[src/rtl/instr_prefetch_queue_pkg.sv]
// Shared constants and types for the instruction prefetch queue and its FIFO.
// The CPU top imports the same constants so both sides agree on widths and the boot address.
package instr_prefetch_queue_pkg;

  localparam int unsigned PQ_DEPTH      = 4;
  localparam int unsigned PQ_ADDR_W     = 16;
  localparam int unsigned PQ_INSTR_W    = 16;
  localparam logic [15:0] PQ_RESET_ADDR = 16'h0000;

  // Fetch-side control flops: one request in flight, optionally marked for dropping.
  typedef struct packed {
    logic outstanding;
    logic discard;
  } fetch_ctl_t;

endpackage

[src/rtl/instr_fifo.sv]
// Synchronous FIFO with push/pop/flush, an occupancy count, and a registered head output.
// The head register holds its last value when the FIFO is empty.
module instr_fifo #(
  parameter int unsigned DEPTH = 4,
  parameter int unsigned W     = 32,
  localparam int unsigned PTR_W = $clog2(DEPTH),
  localparam int unsigned CNT_W = PTR_W + 1
) (
  input  logic             clk,
  input  logic             rst,
  input  logic             push,
  input  logic [W-1:0]     push_data,
  input  logic             pop,
  input  logic             flush,
  output logic [W-1:0]     head_data,
  output logic [CNT_W-1:0] count,
  output logic [CNT_W-1:0] count_next
);

  logic [W-1:0]     mem_q [DEPTH];
  logic [W-1:0]     mem_d [DEPTH];
  logic [PTR_W-1:0] rd_ptr_q, rd_ptr_d;
  logic [PTR_W-1:0] wr_ptr_q, wr_ptr_d;
  logic [CNT_W-1:0] count_q, count_d;
  logic [W-1:0]     head_q, head_d;
  logic [CNT_W-1:0] remain;
  logic             pop_ok;
  logic             push_ok;

  always_comb begin
    mem_d    = mem_q;
    rd_ptr_d = rd_ptr_q;
    wr_ptr_d = wr_ptr_q;
    count_d  = count_q;
    head_d   = head_q;
    pop_ok   = pop && (count_q != '0);
    // A full FIFO still accepts a push when the head leaves in the same cycle.
    push_ok  = push && ((count_q != CNT_W'(DEPTH)) || pop_ok);
    remain   = count_q - CNT_W'(pop_ok);

    if (flush) begin
      rd_ptr_d = '0;
      wr_ptr_d = '0;
      count_d  = '0;
    end else begin
      if (push_ok) begin
        mem_d[wr_ptr_q] = push_data;
        wr_ptr_d        = wr_ptr_q + PTR_W'(1);
      end
      if (pop_ok) begin
        rd_ptr_d = rd_ptr_q + PTR_W'(1);
      end
      count_d = remain + CNT_W'(push_ok);
      // The new head is either the word being pushed into an otherwise empty
      // FIFO, or an entry already stored in the array.
      if (push_ok && (remain == '0)) begin
        head_d = push_data;
      end else if (remain != '0) begin
        head_d = mem_q[rd_ptr_d];
      end
    end
  end

  always_ff @(posedge clk or posedge rst) begin
    if (rst) begin
      for (int i = 0; i < int'(DEPTH); i++) begin
        mem_q[i] <= '0;
      end
      rd_ptr_q <= '0;
      wr_ptr_q <= '0;
      count_q  <= '0;
      head_q   <= '0;
    end else begin
      mem_q    <= mem_d;
      rd_ptr_q <= rd_ptr_d;
      wr_ptr_q <= wr_ptr_d;
      count_q  <= count_d;
      head_q   <= head_d;
    end
  end

  assign head_data  = head_q;
  assign count      = count_q;
  assign count_next = count_d;

endmodule

[src/rtl/instr_prefetch_queue.sv]
// Instruction prefetch queue between the SPI program-memory reader and the CPU core.
// Keeps up to DEPTH sequential instruction words ahead of execution; a taken branch flushes and refetches.
module instr_prefetch_queue
  import instr_prefetch_queue_pkg::*;
#(
  parameter int unsigned        DEPTH      = PQ_DEPTH,
  parameter int unsigned        ADDR_W     = PQ_ADDR_W,
  parameter int unsigned        INSTR_W    = PQ_INSTR_W,
  parameter logic [ADDR_W-1:0]  RESET_ADDR = ADDR_W'(PQ_RESET_ADDR)
) (
  input  logic               clk,
  input  logic               rst,
  output logic [INSTR_W-1:0] instr,
  output logic [ADDR_W-1:0]  instr_addr,
  output logic               instr_valid,
  input  logic               advance,
  input  logic               redirect,
  input  logic [ADDR_W-1:0]  redirect_addr,
  output logic               mem_req,
  output logic [ADDR_W-1:0]  mem_addr,
  input  logic               mem_ack,
  input  logic [INSTR_W-1:0] mem_rdata
);

  localparam int unsigned CNT_W = $clog2(DEPTH) + 1;
  localparam int unsigned ENT_W = INSTR_W + ADDR_W;

  // Memory handshake: mem_req rises with mem_addr and both hold steady until the
  // one-cycle mem_ack pulse, which carries mem_rdata for that address. Only one
  // request is ever in flight, and a new one can be raised in the cycle after ack.

  fetch_ctl_t        ctl_q, ctl_d;
  logic [ADDR_W-1:0] fetch_addr_q, fetch_addr_d;
  logic [ADDR_W-1:0] mem_addr_q, mem_addr_d;

  logic              ack;
  logic              fifo_push;
  logic              fifo_pop;
  logic              fifo_flush;
  logic [ENT_W-1:0]  fifo_head;
  logic [CNT_W-1:0]  fifo_count;
  logic [CNT_W-1:0]  fifo_count_next;

  assign ack        = mem_ack && ctl_q.outstanding;
  assign fifo_flush = redirect;
  assign fifo_push  = ack && !ctl_q.discard && !redirect;
  assign fifo_pop   = advance && !redirect;

  instr_fifo #(
    .DEPTH (DEPTH),
    .W     (ENT_W)
  ) u_fifo (
    .clk        (clk),
    .rst        (rst),
    .push       (fifo_push),
    .push_data  ({mem_rdata, mem_addr_q}),
    .pop        (fifo_pop),
    .flush      (fifo_flush),
    .head_data  (fifo_head),
    .count      (fifo_count),
    .count_next (fifo_count_next)
  );

  always_comb begin
    ctl_d        = ctl_q;
    fetch_addr_d = fetch_addr_q;
    mem_addr_d   = mem_addr_q;

    if (redirect) begin
      fetch_addr_d = redirect_addr;
    end else if (fifo_push) begin
      fetch_addr_d = fetch_addr_q + ADDR_W'(1);
    end

    // The SPI reader cannot abort, so a redirect with a request still in
    // flight marks its ack for dropping; an ack in the redirect cycle is simply
    // not pushed and leaves nothing to drop later.
    if (redirect) begin
      ctl_d.discard = ctl_q.outstanding && !mem_ack;
    end else if (ack) begin
      ctl_d.discard = 1'b0;
    end

    if (ack) begin
      ctl_d.outstanding = 1'b0;
    end

    // Credit check against next-cycle occupancy keeps count + outstanding <= DEPTH.
    if (!ctl_d.outstanding && (fifo_count_next < CNT_W'(DEPTH))) begin
      ctl_d.outstanding = 1'b1;
      mem_addr_d        = fetch_addr_d;
    end
  end

  always_ff @(posedge clk or posedge rst) begin
    if (rst) begin
      ctl_q        <= '0;
      fetch_addr_q <= RESET_ADDR;
      mem_addr_q   <= RESET_ADDR;
    end else begin
      ctl_q        <= ctl_d;
      fetch_addr_q <= fetch_addr_d;
      mem_addr_q   <= mem_addr_d;
    end
  end

  assign mem_req     = ctl_q.outstanding;
  assign mem_addr    = mem_addr_q;
  assign instr_valid = (fifo_count != '0);
  assign instr       = fifo_head[ENT_W-1:ADDR_W];
  assign instr_addr  = fifo_head[ADDR_W-1:0];

endmodule

[config.mk]
export PLATFORM = asap7
export DESIGN_NAME = instr_prefetch_queue
export DESIGN_NICKNAME = d
export VERILOG_FILES = /design/src/rtl/instr_prefetch_queue_pkg.sv /design/src/rtl/instr_fifo.sv /design/src/rtl/instr_prefetch_queue.sv
export SDC_FILE = /design/constraint.sdc
export NUM_CORES = 1
export LEC_CHECK = 0
export ABC_CLOCK_PERIOD_IN_PS = 580
export BUFFER_PORTS_ARGS = -buffer_cell BUFx2_ASAP7_75t_R
export CAP_MARGIN = 20
export CORE_MARGIN = 1
export CORE_UTILIZATION = 30
export CORNER = BC
export DETAILED_ROUTE_END_ITERATION = 12
export PLACE_DENSITY_LB_ADDON = 0.1
export SYNTH_ARGS = -nofsm -noshare
export SYNTH_HDL_FRONTEND = slang
export SYNTH_HIERARCHICAL = 1
export SYNTH_MINIMUM_KEEP_SIZE = 0
export SYNTH_SLANG_ARGS = --single-unit
[constraint.sdc]
# times in ps, capacitances in fF
create_clock -name clk -period 580 [get_ports clk]
set_clock_uncertainty 20 [all_clocks]
set_input_delay 58 -clock clk [delete_from_list [all_inputs] [get_ports clk]]
set_output_delay 58 -clock clk [all_outputs]
set_load 1 [all_outputs]
==> impl_metrics.csv, run 1 <==
group,metric,value,unit
outcome,status,"completed",
grt,track_usage,7.25,%
logic_synthesis,async_flop_share,100,%
finish,fill_cells,2470,
critical_path,path_cells,"INVx1, AND4x1, INVx1, OR3x1, OR3x1, NAND2x1, AOI211x1, OR2x2, OR3x1, OA211x2",
cts,cts.sinks,201,
critical_path,worst_r2r_path_depth,10,
critical_path,reg2reg_slack,178,ps
min_path,hp-class,"in2reg",
grt,grt_pass1_vias,9419,
cts,cts_made_buffers,14,
logic_synthesis,synth-compound-area-share,22.4,%
floorplanning,core_area,508,sq um
floorplanning,die_h,24.7,microns
power,p_leak,90.4,nW
logic_synthesis,synth_comb_area_leader,"compound AO/OA/AOI/OAI gates",
logic_synthesis,yosys.area.top_type,"DFFASRHQNx1",
cts,clkTransAtPathRegs,13,ps
finish,multiInputGateArea,68.8,sq um
min_path,holdPathEnd,"fetch_addr_q[1]",
power,p_int,0.00100,W
drt,m2_length,1670,microns
cts,clk_latency,63,ps
logic_synthesis,ys_seq_area_share,49.2,%
finish,num_antenna_cells,0,
cts,cts_resized,0,
drt,wire_per_inst,2.58,microns
timing,fin_crit_sh,69.4,%
drt,drt-initial-drc-count,320,
timing,finalMaxSlewViolations,0,
floorplanning,io_pins,87,
logic_synthesis,synth_area,155,sq um
drt,dr_wl_m3,1790,microns
logic_synthesis,synth-simple-area-share,20.9,%
logic_synthesis,synth_cell_types,41,
min_path,holdPathStages,3,
floorplanning,start_util,30.5,%
critical_path,reg2reg_to,"mem_addr[9]",
drt,wl,3730,microns
placed_design,gp_congestion,0.529,
drt,route.detailed.drc,0,
placed_design,placed_area,169,sq um
drt,vias,10500,
critical_path,crit_path_top_delay_cell,"AND4x1",
timing,tns,0,ps
floorplanning,die_w,24.7,microns
finish,drive_above_1_share,31.3,%
cts,cts_tree,"built",
placed_design,hpwl,2160,microns
finish,register_area,76.2,sq um
timing,timing.fmax,2.49,GHz
placed_design,portBuffers,86,
grt,grt_pass1_wl,5650,microns
logic_synthesis,synth_fa_ha_area_share,0,%
power,ir_worst_vdd,2.54,mV
critical_path,cp_slowest_stage_delay,62,ps
logic_synthesis,yosysWarnings,33,
finish,area_delta_synth_final,14.9,%
critical_path,crit_fanout,25,
logic_synthesis,syn_area_per_cell,0.155,sq um
grt,grt_max_degree,117,
logic_synthesis,synth_flop_cell,"DFFASRHQNx1",
drt,dr.pass1.iters,4,
run,max_cap_violations,0,
drt,wl_m4,201,microns
critical_path,critPathCaptureType,"register",
logic_synthesis,yosysTopAreaCellShare,49.2,%
critical_path,cp.required,616,ps
power,p_comb_share,22.3,%
logic_synthesis,ys_ff_latch,201,
floorplanning,die_area,611,sq um
cts,clk_path_buf_depth,3,
drt,routed.top_layer,"M5",
timing,hold_violations,0,
placed_design,dp_cells,1376,
power,clkPwrFrac,32.4,%
power,switchingPower,0.000392,W
power,p_per_area,7840,mW/mm^2
timing,worst_slew_margin_rel,12.7,%
critical_path,reg2reg_from,"mem_req",
floorplanning,rows,83,
logic_synthesis,synthXorXnorAreaFrac,1.04,%
power,seqPwrFrac,45.2,%
critical_path,cp-start-kind,"register",
cts,htreeDepth,1,
drt,antenna_left,0,
critical_path,cp_data_arrival_time,438,ps
finish,fin_area,178,sq um
logic_synthesis,synth_common_cells,"DFFASRHQNx1 (201), NAND2x1 (145), OA21x2 (140)",
grt,overflow,0,
timing,finalSetupViolations,0,
cts,root_buffer,"BUFx8",
logic_synthesis,yosysMostFrequentCell,"DFFASRHQNx1",
timing,layout_setup_ws,178,ps
logic_synthesis,netlist_instances,998,
critical_path,worst_path_most_repeated_cell,"OR3x1",
drt,vias_per_cell,7.26,
finish,final_cells,1442,
logic_synthesis,synth_area_leaders,"DFFASRHQNx1 (49%), OA21x2 (9.2%), NAND2x1 (8.2%)",
power,netSwitchingFraction,28.1,%
timing,fin_crit,402,ps
min_path,worstHoldStart,"redirect_addr[1]",
critical_path,critPathKind,"reg2reg",
timing,rsz0062_at_grt,"no",
placed_design,post-place-ws,135,ps
timing,tightestPinTransition,279,ps
finish,final_nets,1306,
-- registers in the layout, indices dropped and copies added, names as in the netlist --
signal and count:
fetch_addr_q 16, mem_req 1, u_fifo/mem_q 128, u_fifo/head_data 32, u_fifo/rd_ptr_q 2, u_fifo/wr_ptr_q 2, u_fifo/count 3, ctl_q 1
mem_addr 16
-- layout by cell type, fill, tap and decap left out, types with 5 or more instances in the layout --
cell,count
NOR3x1,6
OR3x1,66
OA21x2,140
AND3x1,63
BUFx16f,14
OR2x2,6
DFFASRHQNx1,201
BUFx2,127
TIEHIx1,201
OA211x2,33
OR3x2,5
OAI21x1,6
AO21x1,19
AOI211x1,67
NOR2x1,7
XNOR2x2,7
AND2x2,31
BUFx3,6
OR4x1,11
INVx1,67
NAND2x1,145
BUFx8,5
-- layout make-up --
| cell class | instances | share of cell area [%] |
|---|---|---|
| inverters | 68 | 1.69 |
| flip-flops and latches | 201 | 42.8 |
| clock inverters | 3 | 0.139 |
| well taps | 166 | 2.72 |
| repair buffers | 137 | 6.13 |
| multi-input cells | 646 | 38.6 |
| clock buffers | 20 | 2.96 |
| tie cells | 201 | 4.94 |
-- routing by layer --
metal / track usage (%) / vias to the layer above
M5: 0.980 / 0
M2: 18.4 / 6252
M4: 1.47 / 58
M7: 0 / -
M1: - / 3775
M6: 0 / 0
M3: 14.5 / 389
-- power by group through the flow --
stage	registers [W]	logic, W	clock network, W
final	0.000631	0.000312	0.000453
after global routing	0.000635	0.000331	0.000479
after CTS	0.000631	0.000315	0.000463
after detailed placement	0.000641	0.000308	0
after global placement	0.000642	0.000307	0
after floorplan	0.000642	0.000242	0
-- cells by family (layout without fill, tap and decap cells) --
| family | Yosys count | count (layout) |
|---|---|---|
| AND/OR/NAND/NOR | 356 | 356 |
| other | 2 | 201 |
| buffers and inverters | 149 | 228 |
| AO/OA/AOI/OAI | 280 | 280 |
| XOR/XNOR | 10 | 10 |
| flip-flops | 201 | 201 |
-- worst max-delay path: cells and delay by family, from the launching register on --
kind	cells	cell delay, ps
AOI/OAI and AO/OA	2	48
buffers and inverters	2	54
DFF	1	57
and+or+nand+nor	6	207
-- how the worst max path moves through the flow --
stage	startpoint	end	slack [ps]	cells after the start
2_1_floorplan	rst	u_fifo/count[0]	188	1
3_3_place_gp	redirect	u_fifo/head_data[27]	135	8
3_5_place_dp	redirect	u_fifo/head_data[27]	135	8
4_1_cts	mem_req	mem_addr[9]	181	10
5_1_grt	mem_req	mem_addr[9]	160	10
6_report	mem_req	mem_addr[9]	178	10
-- per-stage QoR --
step / power, W / utilization [%] / hold WS, ps
floorplan: 0.000885 / - / 17.1
global placement: 0.000949 / 33.2 / 23.9
detailed placement: 0.000949 / 33.2 / 24.2
CTS: 0.00141 / 34.8 / 0.307
global route: 0.00145 / 35.0 / 0.677
finish: 0.00140 / 35.0 / 2.64
-- repair_timing --
action	CTS	global route
setup buffers	0	0
hold endpoints to repair	83	1
hold buffers	39	1
No activity file was read; power rests on OpenSTA's default activity.
==> inputs of run 2 (changes only) <==
Settings changed: ABC_AREA from default to 1, ABC_CLOCK_PERIOD_IN_PS 580 to 360.
Clock period 580 ps to 360 ps, I/O delays scaled along.
==> run 2 against run 1 <==
Against the previous run: cell area increased by 16%; sequential share of layout area decreased by 5.8 points; worst hold slack improved by 1.4 ps; register-to-register slack got worse by 120 ps; critical path type unchanged; critical endpoint is now u_fifo/mem_q[120].
==> impl_metrics.csv, run 2 <==
group,metric,value,unit
outcome,status,"completed",
finish,top_register,"u_fifo/mem_q",
timing,tightestPinTransition,132,ps
logic_synthesis,synth_area,173,sq um
timing,finalMaxSlewViolations,0,
critical_path,crit_fanout,42,
cts,cts.sinks,201,
logic_synthesis,synth-compound-area-share,22.4,%
logic_synthesis,ys_ff_latch,201,
cts,cts_resized,0,
power,p_total,0.00259,W
finish,area_delta_synth_final,19.0,%
floorplanning,rows,88,
timing,hold_ws,4.05,ps
timing,worst_slew_margin_rel,58.7,%
cts,cts.hold.buffers_added,120,
timing,layout_setup_ws,54.3,ps
timing,finalSetupViolations,0,
finish,register_area,76.2,sq um
grt,grt_pass1_wl,6300,microns
power,p_leak,103,nW
critical_path,critPathKind,"reg2reg",
grt,track_usage,7.37,%
logic_synthesis,yosysTopAreaCellShare,44.0,%
logic_synthesis,netlist_instances,1283,
finish,final_nets,1702,
critical_path,cp.required,387,ps
finish,final_cell_mix,"INVx1 (222), BUFx2 (211), DFFASRHQNx1 (201), TIEHIx1 (201), NAND2x1 (157)",
finish,multiInputGateArea,80.5,sq um
drt,wire_per_inst,2.22,microns
logic_synthesis,ys_seq_area_share,44.0,%
drt,dr.pass1.iters,3,
placed_design,gp_congestion,0.534,
timing,rsz0062_at_grt,"no",
floorplanning,die_w,26.0,microns
floorplanning,core_area,570,sq um
cts,htreeDepth,1,
logic_synthesis,synth_comb_area_leader,"simple AND/OR/NAND/NOR gates",
finish,fin_util,36.2,%
finish,num_antenna_cells,0,
logic_synthesis,synth-simple-area-share,23.2,%
floorplanning,io_pins,87,
drt,route.detailed.drc,0,
logic_synthesis,synth_area_leaders,"DFFASRHQNx1 (44%), NAND2x1 (8.0%), AO21x1 (6.9%)",
cts,cts_tree,"built",
grt,grt_pass1_vias,11200,
cts,cts_made_buffers,14,
cts,clk_path_buf_depth,3,
timing,fin_crit,306,ps
critical_path,critPathCaptureType,"register",
placed_design,portBuffers,86,
placed_design,hpwl,2630,microns
timing,hold_violations,0,
drt,vias_per_cell,6.52,
finish,final_common_cell,"INVx1",
logic_synthesis,yosysWarnings,33,
timing,tns,0,ps
drt,wl,4100,microns
placed_design,post-place-ws,48.3,ps
drt,drt-initial-drc-count,180,
finish,drive_above_1_share,24.1,%
grt,overflow,0,
drt,vias,12100,
finish,fill_cells,2900,
finish,largest_reg_flops,128,
logic_synthesis,synth_common_cells,"INVx1 (223), DFFASRHQNx1 (201), NAND2x1 (158)",
cts,clk_latency,66,ps
cts,postCtsSetupBuffers,0,
critical_path,cp_data_arrival_time,332,ps
floorplanning,die_h,26.0,microns
logic_synthesis,syn_area_per_cell,0.135,sq um
logic_synthesis,async_flop_share,100,%
cts,clkTransAtPathRegs,17,ps
logic_synthesis,synth_cell_types,36,
drt,antenna_left,0,
cts,root_buffer,"BUFx8",
timing,timing.fmax,3.27,GHz
logic_synthesis,synth_flop_cell,"DFFASRHQNx1",
critical_path,cp-start-kind,"register",
min_path,hp-class,"in2reg",
grt,grt_max_degree,66,
floorplanning,start_util,30.4,%
power,ir_worst_vdd,4.00,mV
floorplanning,die_area,678,sq um
run,max_cap_violations,0,
power,p_per_area,12600,mW/mm^2
logic_synthesis,synth_fa_ha_area_share,0,%
timing,fin_crit_sh,84.9,%
logic_synthesis,yosysMostFrequentCell,"INVx1",
logic_synthesis,yosys.area.top_type,"DFFASRHQNx1",
logic_synthesis,synthXorXnorAreaFrac,0.656,%
==> run 2: final timing paths <==
kind | from | endpoint | slack [ps] | cells past startpoint
setup / recovery | ctl_q[0] | u_fifo/mem_q[120] | 54 | 12
hold / removal | redirect_addr[15] | mem_addr[15] | 4 | 7
setup reg to reg | ctl_q[0] | u_fifo/mem_q[120] | 54 | 12
hold reg to reg | mem_addr[2] | mem_addr[2] | 19 | 1
max in group asynchronous | rst | u_fifo/mem_q[89] | 186 | 8
min in group asynchronous | rst | u_fifo/head_data[15] | 12 | 6
==> run 2: cell type report <==
type | instances | area share, %
Tie cell | 201 | 4.26
Timing Repair Buffer | 247 | 9.52
Clock inverter | 2 | 0.0919
Inverter | 230 | 4.98
Multi-Input combinational cell | 770 | 39.1
Tap cell | 176 | 2.49
Clock buffer | 22 | 2.65
Sequential cell | 201 | 37.0
==> run 2: worst max-delay path, stage by stage, from the launching register on <==
cell	delay, ps
DFFASRHQNx1	48
INVx2	12
NOR2x2	11
NAND2x2	17
INVx6	11
OAI21x1	22
NOR2x1	21
AND2x2	21
NAND2x2	8
BUFx6f	21
NAND2x1	19
OA21x2	18
BUFx2	13
==> run 2: metrics by stage <==
step                instances  area (sq um)
floorplan                1482           182
global placement         1702           191
finish                   1849           206
global route             1849           206
CTS                      1846           206
detailed placement       1702           191
==> run 2: kinds of logic (layout without fill, tap and decap cells) <==
group | after synthesis | in the layout
XOR/XNOR | 7 | 7
buffers and inverters | 310 | 501
other | 2 | 201
AND/OR/NAND/NOR | 388 | 388
flip-flops | 201 | 201
AO/OA/AOI/OAI | 375 | 375
==> run 2: layer usage <==
layer,wire length [microns],up-vias,track usage [%]
M1,-,4584,-
M2,1820,7044,18.2
M3,2010,364,15.2
M4,189,68,1.30
M5,82,0,1.03
M6,0,0,0
M7,0,-,0
==> run 2: report_power, final <==
group	internal (W)	switching, W	leakage, nW
sequential	0.000899	0.0000768	23.2
combinational	0.000382	0.000477	74.2
clock	0.000423	0.000334	5.48
total	0.00170	0.000887	103
==> inputs of run 3 (changes only) <==
Settings changed: ABC_AREA 1 to 0, ABC_CLOCK_PERIOD_IN_PS 360 to 253.
Clock period 360 ps to 253 ps, I/O delays scaled along.
==> run 3 against run 2 <==
Against the previous run: the run now ends with negative hold slack, negative setup slack unresolved; global-route usage grew 0.13 points; clock power is 39% higher; via count decreased by 7.8%; sequential power increased by 48%; worst setup slack worse by 73 ps; first-iteration DRC count up 12%; wire length fell by 6.3%; register-to-register slack got worse by 73 ps; critical endpoint is now mem_addr[10].
==> impl_metrics.csv, run 3 (synthesis results as in run 1) <==
group,metric,value,unit
outcome,status,"finished with violations",
outcome,violations,"negative hold slack, negative setup slack",
placed_design,hpwl,2520,microns
finish,num_antenna_cells,0,
grt,track_usage,7.50,%
drt,vias,11100,
cts,cts_tree,"built",
drt,wire_per_inst,2.36,microns
timing,layout_setup_ws,-18.4,ps
timing,hold_violations,1,
critical_path,cp_data_arrival_time,307,ps
critical_path,cp.required,288,ps
timing,tightestPinTransition,90.4,ps
floorplanning,die_h,24.7,microns
timing,timing.fmax,3.69,GHz
cts,htreeDepth,1,
timing,rsz0062_at_grt,"yes",
floorplanning,start_util,30.5,%
finish,fill_cells,2533,
critical_path,critPathCaptureType,"register",
placed_design,gp_congestion,0.529,
power,p_per_area,16800,mW/mm^2
critical_path,cp-start-kind,"register",
placed_design,portBuffers,86,
critical_path,path_cells,"INVx3, AND4x2, INVx4, OR3x1, OR3x1, NAND2x1, AOI211x1, BUFx3, OR3x1, AO21x1, OA211x2",
min_path,holdPathStages,5,
cts,clkTransAtPathRegs,15,ps
critical_path,reg2reg_from,"mem_req",
drt,dr.pass1.iters,4,
finish,top_register,"u_fifo/mem_q",
floorplanning,die_area,611,sq um
timing,fin_crit_sh,107,%
drt,vias_per_cell,6.85,
cts,clk_latency,62,ps
power,p_leak,109,nW
finish,final_nets,1487,
grt,grt_pass1_vias,10100,
timing,fin_crit,271,ps
critical_path,crit_path_top_delay_cell,"DFFASRHQNx1",
grt,grt_max_degree,44,
critical_path,crit_fanout,4,
floorplanning,die_w,24.7,microns
critical_path,cp_slowest_stage_delay,48,ps
finish,largest_reg_flops,128,
critical_path,cp_top_family,"simple AND/OR/NAND/NOR gates",
critical_path,worst-path-buf-inv,3,
finish,area_delta_synth_final,25.7,%
finish,final_common_cell,"BUFx2",
min_path,worstHoldStart,"mem_rdata[0]",
floorplanning,rows,83,
cts,root_buffer,"BUFx8",
timing,finalSetupViolations,141,
drt,antenna_left,0,
grt,grt_pass1_wl,5860,microns
critical_path,worst_r2r_path_depth,11,
timing,hold_ws,-0.0200,ps
floorplanning,core_area,508,sq um
min_path,holdPathEnd,"u_fifo/mem_q[80]",
power,ir_worst_vdd,5.47,mV
critical_path,critPathKind,"reg2reg",
drt,wl,3840,microns
timing,tns,-1185,ps
timing,worst_slew_margin_rel,71.8,%
cts,cts.sinks,201,
cts,cts_made_buffers,14,
finish,final_cell_mix,"BUFx2 (227), DFFASRHQNx1 (201), TIEHIx1 (201), NAND2x1 (142), OA21x2 (140)",
timing,finalMaxSlewViolations,0,
critical_path,reg2reg_slack,-18,ps
critical_path,worst_path_most_repeated_cell,"OR3x1",
drt,drt-initial-drc-count,201,
drt,route.detailed.drc,0,
floorplanning,io_pins,87,
grt,overflow,0,
run,max_cap_violations,0,
min_path,hp-class,"in2reg",
cts,clk_path_buf_depth,3,
finish,drive_above_1_share,40.4,%
critical_path,reg2reg_to,"mem_addr[10]",
-- run 3: changes by cell type in the layout (fill, tap and decap cells not counted), sizes merged, moves of 71 or more --
cell   delta
AO21    -118
OR3      +71
INV     -160
OA21     +72
AOI21    -86
NAND3    -72
NOR2     -96
-- run 3: layer usage --
| metal | up-vias | wire, microns | share of wire [%] | GRT usage [%] |
|---|---|---|---|---|
| M1 | 4139 | - | - | - |
| M2 | 6555 | 1700 | 44 | 18.9 |
| M3 | 372 | 1890 | 49 | 15.4 |
| M4 | 59 | 199 | 5.2 | 1.37 |
| M5 | 0 | 51 | 1.3 | 0.809 |
| M6 | 0 | 0 | 0 | 0 |
| M7 | - | 0 | 0 | 0 |
-- run 3: worst max-delay path by stage --
stage	cells after the start	to	slack (ps)	startpoint
after floorplan	15	mem_addr[6]	-62	mem_req
after global placement	11	mem_addr[10]	-14	mem_req
after detailed placement	11	mem_addr[10]	-14	mem_req
after CTS	11	mem_addr[10]	-21	mem_req
after global routing	11	mem_addr[10]	-25	mem_req
final	11	mem_addr[10]	-18	mem_req
-- run 3: where the power goes --
group	switching, W	internal, W	total [W]
Sequential	0.000117	0.00132	0.00144
Combinational	0.000347	0.000437	0.000784
Clock	0.000460	0.000587	0.00105
Total	0.000923	0.00235	0.00327
-- run 3: cell type report --
type / count / area (sq um) / area share (%)
flip-flops and latches: 201 / 76.2 / 39.1
multi-input cells: 646 / 69.0 / 35.4
repair buffers: 318 / 27.1 / 13.9
tie cells: 201 / 8.79 / 4.51
clock buffers: 20 / 5.26 / 2.70
well taps: 166 / 4.84 / 2.49
inverters: 68 / 3.22 / 1.65
clock inverters: 4 / 0.335 / 0.172
-- run 3: tightest hold or removal path: stages --
cell    delay (ps)
BUFx2           10
BUFx2           12
BUFx2           12
BUFx2           17
OA21x2          18
-- run 3: timing repair --
| action | 4_1_cts | 5_1_grt |
|---|---|---|
| resized for setup | 19 | 3 |
| hold buffers | 138 | 1 |
| setup endpoints to repair | 143 | 151 |
| hold endpoints to repair | 252 | 2 |
| cloned | 1 | 1 |
| setup buffers | 2 | 0 |
| pin swaps | 7 | 8 |
-- run 3: per-stage QoR --
step                      util [%]  setup WS [ps]  power, W  cell area [sq um]  std cells
after detailed placement      35.0          -14.4   0.00220                178       1457
after CTS                     38.3          -20.7   0.00330                194       1622
after floorplan                  -          -62.5   0.00202                166       1197
final                         38.3          -18.4   0.00327                195       1624
after global placement        35.0          -13.5   0.00220                178       1457
after global routing          38.3          -25.4   0.00338                195       1624
